===== config.mk =====
export PLATFORM = asap7
export DESIGN_NAME = scalar_mat_scale_seq
export DESIGN_NICKNAME = d
export VERILOG_FILES = /design/src/rtl/scalar_mat_pkg.sv /design/src/rtl/fxp_mul_fit.sv /design/src/rtl/scalar_mat_scale_seq.sv
export SDC_FILE = /design/constraint.sdc
export NUM_CORES = 1
export LEC_CHECK = 0
export BUFFER_PORTS_ARGS = -buffer_cell BUFx2_ASAP7_75t_R
export CAP_MARGIN = 20
export CORE_MARGIN = 0.75
export CORE_UTILIZATION = 40
export CORNER = TC
export CTS_CLUSTER_DIAMETER = 20
export DETAILED_ROUTE_END_ITERATION = 12
export PLACE_DENSITY = 0.67
export SLEW_MARGIN = 10
export SYNTH_ARGS = -nofsm -noshare
export SYNTH_HDL_FRONTEND = slang
export SYNTH_SLANG_ARGS = --single-unit

===== constraint.sdc =====
# times in ps, capacitances in fF
create_clock -name clk -period 1470 [get_ports clk]
set_clock_uncertainty 5 [all_clocks]
set_input_delay 147 -clock clk [delete_from_list [all_inputs] [get_ports clk]]
set_output_delay 147 -clock clk [all_outputs]
set_load 2 [all_outputs]

===== src/rtl/scalar_mat_pkg.sv =====
// Shared types and helpers for the scalar x matrix scale sequencer.
//   state_t   : sequencer FSM states (idle, streaming reads, draining writes, done pulse)
//   addr_w()  : element-index width for an a x b matrix (at least 1 bit)
//   sat_hi()  : most positive n-bit signed value, zero-extended to 64 bits
//   sat_lo()  : most negative n-bit signed value; only its low n bits are meaningful
package scalar_mat_pkg;

   typedef enum logic [1:0] {
      StIdle,
      StRun,
      StDrain,
      StDone
   } state_t;

   function automatic int unsigned addr_w(input int unsigned a, input int unsigned b);
      int unsigned n;
      n = a * b;
      return (n > 1) ? $clog2(n) : 1;
   endfunction

   function automatic logic [63:0] sat_hi(input int unsigned n);
      return (64'd1 << (n - 1)) - 64'd1;
   endfunction

   function automatic logic [63:0] sat_lo(input int unsigned n);
      return ~sat_hi(n);
   endfunction

endpackage


===== src/rtl/fxp_mul_fit.sv =====
// Combinational signed fixed-point multiply with result fitting.
//   a, b   in  N_BITS  signed two's complement operands
//   res    out N_BITS  (a*b) >>> FRAC_BITS fitted to N_BITS
//   ovf    out 1       shifted product lies outside the N_BITS signed range
// Build option SCALE_SAT_EN: when defined, out-of-range results clamp to the signed
// limits; otherwise the low N_BITS of the shifted product are returned (wrap).
module fxp_mul_fit
   import scalar_mat_pkg::*;
#(
   parameter int unsigned N_BITS    = 22,
   parameter int unsigned FRAC_BITS = 0
) (
   input  logic [N_BITS-1:0] a,
   input  logic [N_BITS-1:0] b,
   output logic [N_BITS-1:0] res,
   output logic              ovf
);

`ifdef SCALE_SAT_EN
   localparam logic [N_BITS-1:0] SatHi = N_BITS'(sat_hi(N_BITS));
   localparam logic [N_BITS-1:0] SatLo = N_BITS'(sat_lo(N_BITS));
`endif

   logic signed [2*N_BITS-1:0] a_ext;
   logic signed [2*N_BITS-1:0] b_ext;
   logic signed [2*N_BITS-1:0] prod;
   logic signed [2*N_BITS-1:0] shifted;
   logic        [N_BITS:0]     hi;

   always_comb begin
      a_ext   = {{N_BITS{a[N_BITS-1]}}, a};
      b_ext   = {{N_BITS{b[N_BITS-1]}}, b};
      // Low 2*N_BITS bits of the extended product equal the exact signed product.
      prod    = a_ext * b_ext;
      shifted = prod >>> FRAC_BITS;
      // The value fits iff every bit from the N_BITS sign position upward agrees.
      hi      = shifted[2*N_BITS-1:N_BITS-1];
      ovf     = !((hi == '0) || (hi == '1));
`ifdef SCALE_SAT_EN
      if (ovf) begin
         res = shifted[2*N_BITS-1] ? SatLo : SatHi;
      end else begin
         res = shifted[N_BITS-1:0];
      end
`else
      res = shifted[N_BITS-1:0];
`endif
   end

endmodule


===== src/rtl/scalar_mat_scale_seq.sv =====
// Scalar x matrix scale sequencer. Streams a SIZE_A x SIZE_B row-major matrix from a source
// RAM through one shared fixed-point multiplier into a result RAM, one element per cycle,
// with backpressure from the result RAM.
//   clk, rst_n        clock (rising edge), asynchronous active-low reset
//   start, abort      1-cycle request (taken only when idle) / cancel current operation
//   scale             scalar, latched when a start is accepted
//   busy, done        high while streaming / 1-cycle pulse after the last write
//   rd_en, rd_addr    source RAM read strobe and element index (data returns next cycle)
//   rd_data           source element; RAM holds it while rd_en is low
//   wr_en, wr_addr    result RAM write strobe and element index
//   wr_data           scaled element
//   wr_ready          result RAM accepts the write when wr_en && wr_ready
//   ovf               sticky out-of-range flag, cleared when a start is accepted
// Build option SCALE_SAT_EN selects saturating (defined) or wrapping (undefined) results.
// Pipeline: S0 issues the read, S1 multiplies the returned data, S2 presents the write.
// A refused write freezes all three stages.
module scalar_mat_scale_seq
   import scalar_mat_pkg::*;
#(
   parameter int unsigned  SIZE_A    = 8,
   parameter int unsigned  SIZE_B    = 8,
   parameter int unsigned  N_BITS    = 22,
   parameter int unsigned  FRAC_BITS = 0,
   localparam int unsigned ADDR_W    = addr_w(SIZE_A, SIZE_B)
) (
   input  logic              clk,
   input  logic              rst_n,
   input  logic              start,
   input  logic              abort,
   input  logic [N_BITS-1:0] scale,
   output logic              busy,
   output logic              done,
   output logic              rd_en,
   output logic [ADDR_W-1:0] rd_addr,
   input  logic [N_BITS-1:0] rd_data,
   output logic              wr_en,
   output logic [ADDR_W-1:0] wr_addr,
   output logic [N_BITS-1:0] wr_data,
   input  logic              wr_ready,
   output logic              ovf
);

   localparam int unsigned       NumElem  = SIZE_A * SIZE_B;
   localparam logic [ADDR_W-1:0] LastAddr = ADDR_W'(NumElem - 1);

   state_t            state_q, state_d;
   logic [ADDR_W-1:0] rd_cnt_q, rd_cnt_d;
   logic [N_BITS-1:0] scale_q, scale_d;
   logic              v1_q, v1_d;
   logic              v2_q, v2_d;
   logic [ADDR_W-1:0] a1_q, a1_d;
   logic [ADDR_W-1:0] wr_addr_q, wr_addr_d;
   logic [N_BITS-1:0] wr_data_q, wr_data_d;
   logic              ovf_q, ovf_d;

   logic              stall;
   logic              issue;
   logic              last_wr;
   logic [N_BITS-1:0] fit_res;
   logic              fit_ovf;

   fxp_mul_fit #(
      .N_BITS    (N_BITS),
      .FRAC_BITS (FRAC_BITS)
   ) u_mul (
      .a   (rd_data),
      .b   (scale_q),
      .res (fit_res),
      .ovf (fit_ovf)
   );

   always_comb begin
      stall   = v2_q && !wr_ready;
      issue   = (state_q == StRun) && !stall;
      last_wr = v2_q && wr_ready && (wr_addr_q == LastAddr);
   end

   always_comb begin
      state_d   = state_q;
      rd_cnt_d  = rd_cnt_q;
      scale_d   = scale_q;
      v1_d      = v1_q;
      v2_d      = v2_q;
      a1_d      = a1_q;
      wr_addr_d = wr_addr_q;
      wr_data_d = wr_data_q;
      ovf_d     = ovf_q;

      // Pipeline advance; everything holds while the result RAM refuses the write.
      if (!stall) begin
         v1_d = issue;
         if (issue) begin
            a1_d = rd_cnt_q;
         end
         v2_d = v1_q;
         if (v1_q) begin
            wr_addr_d = a1_q;
            wr_data_d = fit_res;
            if (fit_ovf) begin
               ovf_d = 1'b1;
            end
         end
      end

      // Counter parks on the last index so no read past the matrix is ever issued.
      if (issue && (rd_cnt_q != LastAddr)) begin
         rd_cnt_d = rd_cnt_q + 1'b1;
      end

      unique case (state_q)
         StIdle: begin
            if (start && !abort) begin
               state_d  = StRun;
               scale_d  = scale;
               ovf_d    = 1'b0;
               rd_cnt_d = '0;
            end
         end
         StRun: begin
            if (abort) begin
               state_d = StIdle;
               v1_d    = 1'b0;
               v2_d    = 1'b0;
            end else if (issue && (rd_cnt_q == LastAddr)) begin
               state_d = StDrain;
            end
         end
         StDrain: begin
            if (abort) begin
               state_d = StIdle;
               v1_d    = 1'b0;
               v2_d    = 1'b0;
            end else if (last_wr) begin
               state_d = StDone;
            end
         end
         StDone: begin
            state_d = StIdle;
         end
         default: begin
            state_d = StIdle;
         end
      endcase
   end

   always_ff @(posedge clk or negedge rst_n) begin
      if (!rst_n) begin
         state_q   <= StIdle;
         rd_cnt_q  <= '0;
         scale_q   <= '0;
         v1_q      <= 1'b0;
         v2_q      <= 1'b0;
         a1_q      <= '0;
         wr_addr_q <= '0;
         wr_data_q <= '0;
         ovf_q     <= 1'b0;
      end else begin
         state_q   <= state_d;
         rd_cnt_q  <= rd_cnt_d;
         scale_q   <= scale_d;
         v1_q      <= v1_d;
         v2_q      <= v2_d;
         a1_q      <= a1_d;
         wr_addr_q <= wr_addr_d;
         wr_data_q <= wr_data_d;
         ovf_q     <= ovf_d;
      end
   end

   always_comb begin
      busy    = (state_q == StRun) || (state_q == StDrain);
      done    = (state_q == StDone);
      rd_en   = issue;
      rd_addr = rd_cnt_q;
      wr_en   = v2_q;
      wr_addr = wr_addr_q;
      wr_data = wr_data_q;
      ovf     = ovf_q;
   end

endmodule


==> results, run 1 <==
- The number of max-slew violations in the final report is 0.
- The clock slew at the register clock pins of the worst setup and hold paths is 19 ps.
- After synthesis, the share of flip-flops with an asynchronous set or reset is 100%.
- The buffering stage count on the worst path with inverters included is 6.
- Port buffering added 87 buffers.
- The final weighted congestion in routability-driven placement is 0.609.
- For this design, the CTS-stage hold fixing added 0 buffers.
- The cell type with the highest aggregate area in the netlist is FAx1_ASAP7_75t_R.
- The length in cells of the worst reg-to-reg path is 32.
- The share of layout cells above drive strength 1 is 36.9%.
- The utilization after layout is 41.7%.
- After detailed routing, the number of remaining DRC violations is 0.
- The mean area per synthesized cell is 0.109 sq um.
- The final-stage net count is 3,441.
- The half-perimeter wire length of the detailed placement result is 5.59 mm.
- The count of endpoints failing hold in the final timing report was 0.
- The routed via count is 21,400.
- The wire length of the first global-routing pass is 10.8 mm.
- The iteration count of the initial detailed-routing pass is 4.
- Ranked by total cell area, the synthesized netlist is headed by FAx1_ASAP7_75t_R 30%, AND2x2_ASAP7_75t_R 14%, INVx1_ASAP7_75t_R 12%.
- Measured along the x axis, the die boundary spans 29.5 um.
- The TritonCTS clock tree is done.
- The number of buffers inserted during clock tree synthesis is 9.
- The worst min-delay path category is flip-flop to flip-flop.
- Setup repair after global routing left no endpoint under its margin.
- On the critical path the largest part of the delay comes from adder cells.
- The area of the die is 869 sq um.
- For this run, the number of Yosys warnings is 1.
- Setup slack on the critical path of the routed design comes to 197 ps.
- Counting instances, the worst hold path has a depth of 1.
- The setup slack of the worst register-to-register path is 197 ps.
- The count of nets left with antenna violations once routing finished came out at 0.
- Setup violations remaining at the end of the flow were counted as 0.
- The final instance count without filler cells is 3,192.
- The critical path is of the flip-flop to flip-flop type.
- In this run the count of I/O pins placed on the die edge is 88.
- The row count is 103.
- The startpoint identified for the worst register-to-register timing path is scale_q[10].
- The overall track demand over capacity in global routing is 9.63%.
- The transition time of the tightest slew-check pin is 207 ps.
- After layout, the minimum clock period comes to 1273 ps.
- The commonest cells after synthesis are 850 x INVx1_ASAP7_75t_R, 502 x AND2x2_ASAP7_75t_R, 463 x FAx1_ASAP7_75t_R.
- After synthesis the netlist holds a flip-flop and latch count of 67.
- In this run the critical register-to-register path is captured at ovf.
- The hold path startpoint is ovf.
- After the first detailed-routing iteration, the DRC count stood at 596.
- The clock root buffer is BUFx8_ASAP7_75t_R.
- STA classifies the critical path startpoint as a flip-flop.
- The synthesized netlist occupies a cell area of 313 sq um.
- The number of instances resized during post-cts repair is 0.
- The via count of the first global-routing pass is 20,600.
- In the routed layout, each cell is associated on average with a via count of 6.71.
- The run finished with clean final reports.
- Among all stages on the critical path, the largest delay is contributed by FAx1_ASAP7_75t_R.
- The overall routed net length is 6.60 mm.
- The per-cell routed wire length is 2.07 um.
- 0 antenna diodes ended up in the layout.
- Among all cell types in the netlist, the one instantiated most often is INVx1_ASAP7_75t_R.
- The initial core utilization is 40.3%.
- The area of the placeable core is 778 sq um.
- The commonest register cell after synthesis is DFFASRHQNx1_ASAP7_75t_R.
- After layout, the worst path uses 86.6% of the clock period.
- The distinct cell type count of the synthesized netlist is 44.
- The clock latency reported for the late side of the worst-skew pair is 60 ps.
- In this design, the stage delay of the slowest critical-path cell is 132 ps.
- The sequential fraction of the synthesis area is 8.11%.
- The arrival time at the worst endpoint is 1317 ps.
- The layout-stage area growth over the synthesis result is 3.64%.
- The hold path endpoint is ovf.
- The number of violations of the max-capacitance limit is 0.
- The type of element capturing the critical path is a flip-flop.
- The number of standard cells after synthesis is 2,879.
- The tree built by TritonCTS fans out to 67 sinks.
- The largest driver fanout on the critical path is 26.
- The pre-CTS setup slack is 189 ps.
- The final-layout setup total negative slack is 0 ps.
- The height of the die is 29.5 um.
- The number of setup buffers added after CTS is 0.
- The critical path data required time is 1514 ps.
- The instance count after placement with tap cells included is 3,176.
- In this run the number of H-tree levels came out at 3.
- The highest clock rate is 0.786 GHz.
- Global routing finished with a remaining overflow of 0.
- In this run the biggest area consumer among cell types represents 30.2% of the synthesized area.
- The clock passes through at most 2 buffers.
- The tightest slew margin relative to the limit is 35.3%.
- Entering global routing, the biggest net connects 53 pins.
-- per-stage QoR --
stage          cell area (sq um)  hold slack, ps
3_3_place_gp                 322            55.1
5_1_grt                      325            55.4
4_1_cts                      325            54.1
3_5_place_dp                 322            54.6
2_1_floorplan                316            51.4
6_report                     325            52.9
-- layout make-up --
cell class / count / area (sq um)
clock inverters: 6 / 1.28
clock buffers: 10 / 1.78
repair buffers: 95 / 7.04
fillers: 4046 / 453
tie cells: 67 / 2.93
inverters: 854 / 37.4
flip-flops and latches: 67 / 25.4
multi-input cells: 1835 / 241
well taps: 258 / 7.52
-- per-layer routing --
layer	global-route usage [%]	routed length, um
M3	19.8	3300
M6	0	0
M5	0.813	71
M7	0	0
M2	23.5	2410
M4	2.65	815
-- worst max-delay path by stage --
| stage | startpoint | to | slack [ps] | depth (start not counted) |
|---|---|---|---|---|
| 2_1_floorplan | rd_data[21] | ovf | 255 | 34 |
| 3_3_place_gp | rd_data[21] | ovf | 197 | 32 |
| 3_5_place_dp | rd_data[21] | ovf | 189 | 32 |
| 4_1_cts | scale_q[10] | ovf | 208 | 32 |
| 5_1_grt | scale_q[10] | ovf | 159 | 32 |
| 6_report | scale_q[10] | ovf | 197 | 32 |
-- kinds of logic (layout without fill, tap and decap cells) --
logic type / Yosys count / in the layout / share of synthesized area [%]
AOI/OAI and AO/OA: 221 / 221 / 7.95
xor gates and xnor gates: 226 / 226 / 11.6
adders and majority gates: 544 / 544 / 33.6
buffers and inverters: 976 / 965 / 14.9
DFF: 67 / 67 / 8.11
other: 1 / 67 / 0.0140
and+or+nand+nor: 844 / 844 / 23.9
-- placed cells by master, fill, tap and decap left out, types with 68 or more instances in the layout --
master / n
NAND2x1_ASAP7_75t_R: 90
NOR2x1_ASAP7_75t_R: 97
XOR2x2_ASAP7_75t_R: 89
FAx1_ASAP7_75t_R: 463
AND2x2_ASAP7_75t_R: 502
OA21x2_ASAP7_75t_R: 68
INVx1_ASAP7_75t_R: 850
BUFx2_ASAP7_75t_R: 87
XNOR2x2_ASAP7_75t_R: 131
MAJx2_ASAP7_75t_R: 81
-- registers in the layout, summed over array words and instances, names as in the netlist --
signal and cells:
wr_en 1, rd_addr 6, ovf 1, scale_q 22, a1_q 6, v1_q 1, wr_data 22, state_q 2
wr_addr 6
Power of run 1 is not shown: default switching activity piles up to over one toggle a cycle in this logic, so the estimate is an artifact.
==> run 2: changes to the inputs <==
--- a/config.mk
+++ b/config.mk
@@ -13,6 +13,7 @@
 export CTS_CLUSTER_DIAMETER = 20
 export DETAILED_ROUTE_END_ITERATION = 12
 export PLACE_DENSITY = 0.67
+export REMOVE_ABC_BUFFERS = 1
 export SLEW_MARGIN = 10
 export SYNTH_ARGS = -nofsm -noshare
 export SYNTH_HDL_FRONTEND = slang
==> run 2 against run 1 <==
  * Sequential cell count is the same
  * Hold slack gained 0.29 ps
  * Cell area shrank 0.24%
  * Utilization shrank 0.10 points
  * Die area is the same
  * Critical endpoint unchanged
==> results, run 2 (same netlist as run 1, synthesis figures left out) <==
- The run finished with clean final reports.
- After layout, the worst setup slack is 212 ps.
- The worst pin sits at a relative slew slack of 26.4%.
- The library cell used most frequently in the layout, excluding fill and tap cells, is INVx1_ASAP7_75t_R.
- The number of max-slew violations in the final report was 0.
- For hold timing, the worst endpoint is ovf.
- The number of logic stages on the critical path including buffering is 32.
- The clock sink total is 67.
- The count of inserted antenna diode cells is 0.
- Setup repair after global routing left no endpoint under its margin.
- Clock-pin slew was measured on the worst setup and hold paths at 20 ps.
- The via count of the first global-routing pass is 20,300.
- The violation count after the first detailed-route iteration is 560.
- The type of element capturing the critical path is a flip-flop.
- The highest clock rate is 0.795 GHz.
- Setup violations remaining at the end of the flow were counted as 0.
- The number of nets with antenna violations after routing is 0.
- The type of element launching the critical path is a flip-flop.
- Timing analysis after detailed placement gives a worst setup slack of 194 ps.
- CTS placed an instance of BUFx8_ASAP7_75t_R at the clock tree root.
- The number of DRC violations after detailed routing is 0.
- The deepest level of the CTS H-tree is 3.
- The number of hold buffers added after cts is 0.
- The initial core utilization is 40.3%.
- After routing, the total negative slack on setup checks comes to 0 ps.
- The final non-filler cell area is 324 sq um.
- After layout, the minimum clock period comes to 1258 ps.
- STA puts the critical path data required time at 1519 ps.
- The final-stage net count is 3,438.
- The type of the setup path with the least slack is flip-flop to flip-flop.
- The total overflow left after global routing is 0.
- The endpoint of the most critical register-to-register path is ovf.
- The delay contributed by the slowest stage of the critical path is 131 ps.
- The length in cells of the worst reg-to-reg path is 32.
- Data arrives at the worst endpoint at 1307 ps.
- The count of endpoints failing hold in the final timing report is 0.
- The library cells used most frequently in the layout, excluding fill and tap cells, are 850 x INVx1_ASAP7_75t_R, 502 x AND2x2_ASAP7_75t_R, 463 x FAx1_ASAP7_75t_R, 131 x XNOR2x2_ASAP7_75t_R, 97 x NOR2x1_ASAP7_75t_R.
- The number of violations of the max-capacitance limit is 0.
- The buffering stage count on the worst path with inverters included is 6.
- The number of buffers inserted during clock tree synthesis is 9.
- In the routed layout, each cell is associated on average with a via count of 6.57.
- On the final layout, the worst hold slack is 53.2 ps.
- The number of instances resized during post-cts repair is 0.
- Entering global routing, the biggest net connects 68 pins.
- For this block, the routed nets add up to 6.40 mm of wire.
- The clock latency reported for the late side of the worst-skew pair is 62 ps.
- Routability-driven placement finished with a final weighted congestion of 0.589.
- The detailed router placed 20,900 vias in this run.
- The height of the die is 29.5 um.
- From left edge to right edge, the die measures 29.5 um.
- The transition time of the tightest slew-check pin is 236 ps.
- The share of the clock period used by the worst path after layout is 85.6%.
- For this run, the total global-route usage over all layers was measured as 9.43%.
- The kind of cell with the highest combined delay along the critical path is adder cells.
- The startpoint identified for the worst register-to-register timing path is scale_q[10].
- In this run the deepest clock path goes through 2 buffers.
- The cell type of the slowest stage on the worst timing path is FAx1_ASAP7_75t_R.
- The area of the placeable core is 778 sq um.
- In this run the most critical hold path is launched from ovf.
- The worst min-delay path category is flip-flop to flip-flop.
- Counting instances, the worst hold path has a depth of 1.
- 88 I/O pins were placed.
- In this run the register-to-register setup slack is 212 ps.
- The first global-routing pass estimated 10.5 mm of wire.
- The layout has 4,072 filler cells.
- The largest driver fanout on the critical path is 26.
- The placed instances occupy a cell area of 321 sq um.
- The wire-length estimate of the detail-placed layout is 5.47 mm.
- The number of setup buffers added after CTS is 0.
- The row count is 103.
- The iteration count of the initial detailed-routing pass is 4.
- Dividing the detail-routed wire length by the instance count gives 2.01 um.
- The number of port buffers is 87.
- The layout-stage area growth over the synthesis result is 3.39%.
- The TritonCTS clock tree is done.
- The floorplan step defined a die boundary enclosing 869 sq um.
- Of the cells placed in the final design, the portion with a size suffix greater than 1 is 36.8%.
run 2: changes by cell type in the layout (fill, tap and decap cells not counted):
| cell | previous run | this run |
|---|---|---|
| BUFx10_ASAP7_75t_R | 1 | 0 |
| BUFx3_ASAP7_75t_R | 8 | 5 |
| BUFx8_ASAP7_75t_R | 9 | 10 |
| CKINVDCx5p33_ASAP7_75t_R | 2 | 1 |
| CKINVDCx6p67_ASAP7_75t_R | 1 | 0 |
| INVx3_ASAP7_75t_R | 2 | 1 |
| INVx4_ASAP7_75t_R | 0 | 4 |
| INVx5_ASAP7_75t_R | 1 | 0 |
run 2: layer usage:
metal	vias up	track usage, %	routed length, um
M1	7303	-	-
M2	12300	22.8	2280
M3	1301	19.4	3250
M4	76	2.31	765
M5	2	1.33	99
M6	0	0	0
M7	-	0	0
run 2: worst register-to-register path: cells and delay by family, from the launching register on:
family / cells / stage delay, ps
AOI/OAI and AO/OA: 8 / 200
adders and majority gates: 10 / 474
xor gates and xnor gates: 1 / 66
DFF: 1 / 80
buffers and inverters: 6 / 188
and+or+nand+nor: 7 / 239
run 2: how the worst max path moves through the flow:
stage	from	to	slack, ps
finish	scale_q[10]	ovf	212
global route	scale_q[10]	ovf	161
CTS	scale_q[10]	ovf	216
detailed placement	rd_data[20]	ovf	194
global placement	rd_data[20]	ovf	205
floorplan	scale_q[10]	ovf	306
run 2: layout make-up:
class | instances | area (sq um) | area share (%)
multi-input cells | 1835 | 241 | 74.5
inverters | 854 | 37.4 | 11.6
flip-flops and latches | 67 | 25.4 | 7.84
well taps | 258 | 7.52 | 2.32
repair buffers | 92 | 6.78 | 2.09
tie cells | 67 | 2.93 | 0.905
clock buffers | 10 | 1.75 | 0.540
clock inverters | 6 | 0.787 | 0.243
run 2: stage by stage:
stage / util [%] / instances
finish: 41.6 / 3189
global placement: 41.3 / 3173
CTS: 41.6 / 3189
global route: 41.6 / 3189
floorplan: - / 2823
detailed placement: 41.3 / 3173
Power of run 2 is left out for the same reason.
==> run 3: changes to the inputs <==
--- a/config.mk
+++ b/config.mk
@@ -10,6 +10,7 @@
 export CORE_MARGIN = 0.75
 export CORE_UTILIZATION = 40
 export CORNER = TC
+export CTS_BUF_LIST = BUFx2_ASAP7_75t_R
 export CTS_CLUSTER_DIAMETER = 20
 export DETAILED_ROUTE_END_ITERATION = 12
 export PLACE_DENSITY = 0.67
==> run 3 against run 2 <==
  * Wire length rose by 0.25%
  * Hold slack got worse by 0.87 ps
  * Critical path type unchanged
  * Global-route usage barely moved
  * Worst setup slack got worse by 2.0 ps
  * Maximum frequency fell by 0.16%
  * Non-clock buffer count did not move
  * Cell area fell by 0.32%
  * Utilization fell by 0.13 points
  * Critical path depth did not move
  * Largest cell class unchanged
  * Die area did not move
  * Via count rose by 0.26%
==> results, run 3 (same netlist as run 1, synthesis figures left out) <==
- The flow ran to the end, and the final reports show no timing, DRC or antenna violations.
- Setup violations remaining at the end of the flow were counted as 0.
- The total global routing overflow is 0.
- The type of the setup path with the least slack is flip-flop to flip-flop.
- The count of boundary I/O pins is 88.
- For the final routed database, the setup TNS stands at 0 ps.
- In this run, CTS created clock tree buffers numbering 9.
- The commonest non-fill, non-tap cell in the layout is INVx1_ASAP7_75t_R.
- The first global-routing pass estimated 10.5 mm of wire.
- The maximum number of pins on one net before global-route repair is 68.
- The critical path data required time is 1548 ps.
- The overall track demand over capacity in global routing is 9.42%.
- The root buffer cell chosen for the clock tree is BUFx2_ASAP7_75t_R.
- The per-cell routed wire length is 2.01 um.
- For this run, the top clock speed supported by timing is 0.794 GHz.
- The count of inserted antenna diode cells is 0.
- Setup repair after global routing left no endpoint under its margin.
- The via count of the first global-routing pass was 20,200.
- The number of violations of the max-capacitance limit is 0.
- The tightest min-delay check is of the flip-flop to flip-flop type.
- On the worst path, the slowest cell contributes a delay of 131 ps.
- Clock latency on the worst-skew pair, taken at its later pin, is 82 ps.
- In the layout the commonest cells are 850 x INVx1_ASAP7_75t_R, 502 x AND2x2_ASAP7_75t_R, 463 x FAx1_ASAP7_75t_R, 131 x XNOR2x2_ASAP7_75t_R, 97 x NOR2x1_ASAP7_75t_R.
- The routed via count divided by cell count is 6.58.
- After clock tree synthesis, the clock-pin slew on the worst setup and hold paths is 50 ps.
- The number of instances resized during post-cts repair is 0.
- The deepest level of the CTS H-tree is 3.
- STA puts the critical path data arrival time at 1338 ps.
- The worst setup path is launched from a flip-flop.
- The first routing iteration left 556 violations.
- After detailed placement, the total cell area comes to 321 sq um.
- Once the floorplan was initialized, standard cells occupied 40.3% of the core.
- The final route contains 21,000 vias.
- The final weighted congestion in routability-driven placement is 0.589.
- Headroom to the max-slew limit came out at 26.0%.
- Wires add up to 6.41 mm.
- The region available for standard cell placement spans 778 sq um.
- The count of buffers added on input and output ports is 87.
- The detail route stage leaves a number of antenna-violating nets equal to 0.
- The fill cell total of the finished layout is 4,079.
- The final-stage net count is 3,438.
- In the finished design, the share of the clock period the worst path needs comes to 85.7%.
- The count of endpoints failing hold in the final timing report came to 0.
- The transition time of the tightest slew-check pin is 237 ps.
- The iteration count of the initial detailed-routing pass is 4.
- The number of DRC violations after detailed routing is 0.
- Relative to the synthesized area, the layout overhead comes to 3.06%.
- Of the cells placed in the final design, the portion with a size suffix greater than 1 is 36.8%.
- The number of buffers on the longest clock path is 2.
- STA classifies the critical path endpoint as a flip-flop.
- The clock period minus final worst setup slack is 1260 ps.
- Post-CTS timing repair inserted 0 buffers for setup.
- TritonCTS built the clock tree.
- The number of hold buffers added after cts is 0.
- The final non-filler cell area is 323 sq um.
- The number of max-slew violations in the final report came to 0.
- The row count is 103.
- The clock sink total is 67.
- The cell type of the slowest stage on the worst timing path is FAx1_ASAP7_75t_R.
- The height of the die is 29.5 um.
- The die covers 869 sq um.
- The overall die width is 29.5 um.
- In this run the worst path has a maximum fanout of 26.
- The half-perimeter wire length of the detailed placement result is 5.47 mm.
==> run 3: routing by layer <==
layer | global-route usage [%] | vias to the layer above | wire length (um)
M1 | - | 7301 | -
M3 | 19.4 | 1297 | 3260
M7 | 0 | - | 0
M6 | 0 | 0 | 0
M2 | 22.8 | 12300 | 2300
M4 | 2.12 | 90 | 739
M5 | 1.45 | 2 | 108
==> run 3: path summary, 6_finish.rpt <==
check	slack, ps	depth (start not counted)	to	startpoint
setup / recovery	210	32	ovf	scale_q[10]
hold reg to reg	52	1	ovf	ovf
min in group asynchronous	109	2	wr_data[4]	rst_n
max in group asynchronous	1291	2	scale_q[15]	rst_n
hold / removal	52	1	ovf	ovf
setup reg to reg	210	32	ovf	scale_q[10]
==> run 3: cell type report <==
class	instances	area (sq um)	share of cell area (%)
clock buffers	9	0.656	0.203
well taps	258	7.52	2.33
repair buffers	92	6.78	2.10
multi-input cells	1835	241	74.7
inverters	854	37.4	11.6
flip-flops and latches	67	25.4	7.87
tie cells	67	2.93	0.908
clock inverters	7	0.846	0.262
==> run 3: through the flow <==
step / utilization (%) / setup WS, ps / hold slack [ps] / cells
after global routing: 41.5 / 161 / 55.9 / 3189
after global placement: 41.3 / 205 / 54.2 / 3173
final: 41.5 / 210 / 52.3 / 3189
after floorplan: - / 306 / 51.4 / 2823
after CTS: 41.5 / 215 / 53.3 / 3189
after detailed placement: 41.3 / 194 / 54.5 / 3173
==> run 3: critical path, delay by kind of cell, from the launching register on <==
family | cells | cell delay (ps)
fa+ha+maj | 10 | 473
buf+inv | 6 | 187
xor+xnor | 1 | 66
simple gates | 7 | 239
flops | 1 | 87
compound gates | 8 | 200
Power of run 3 is left out for the same reason.
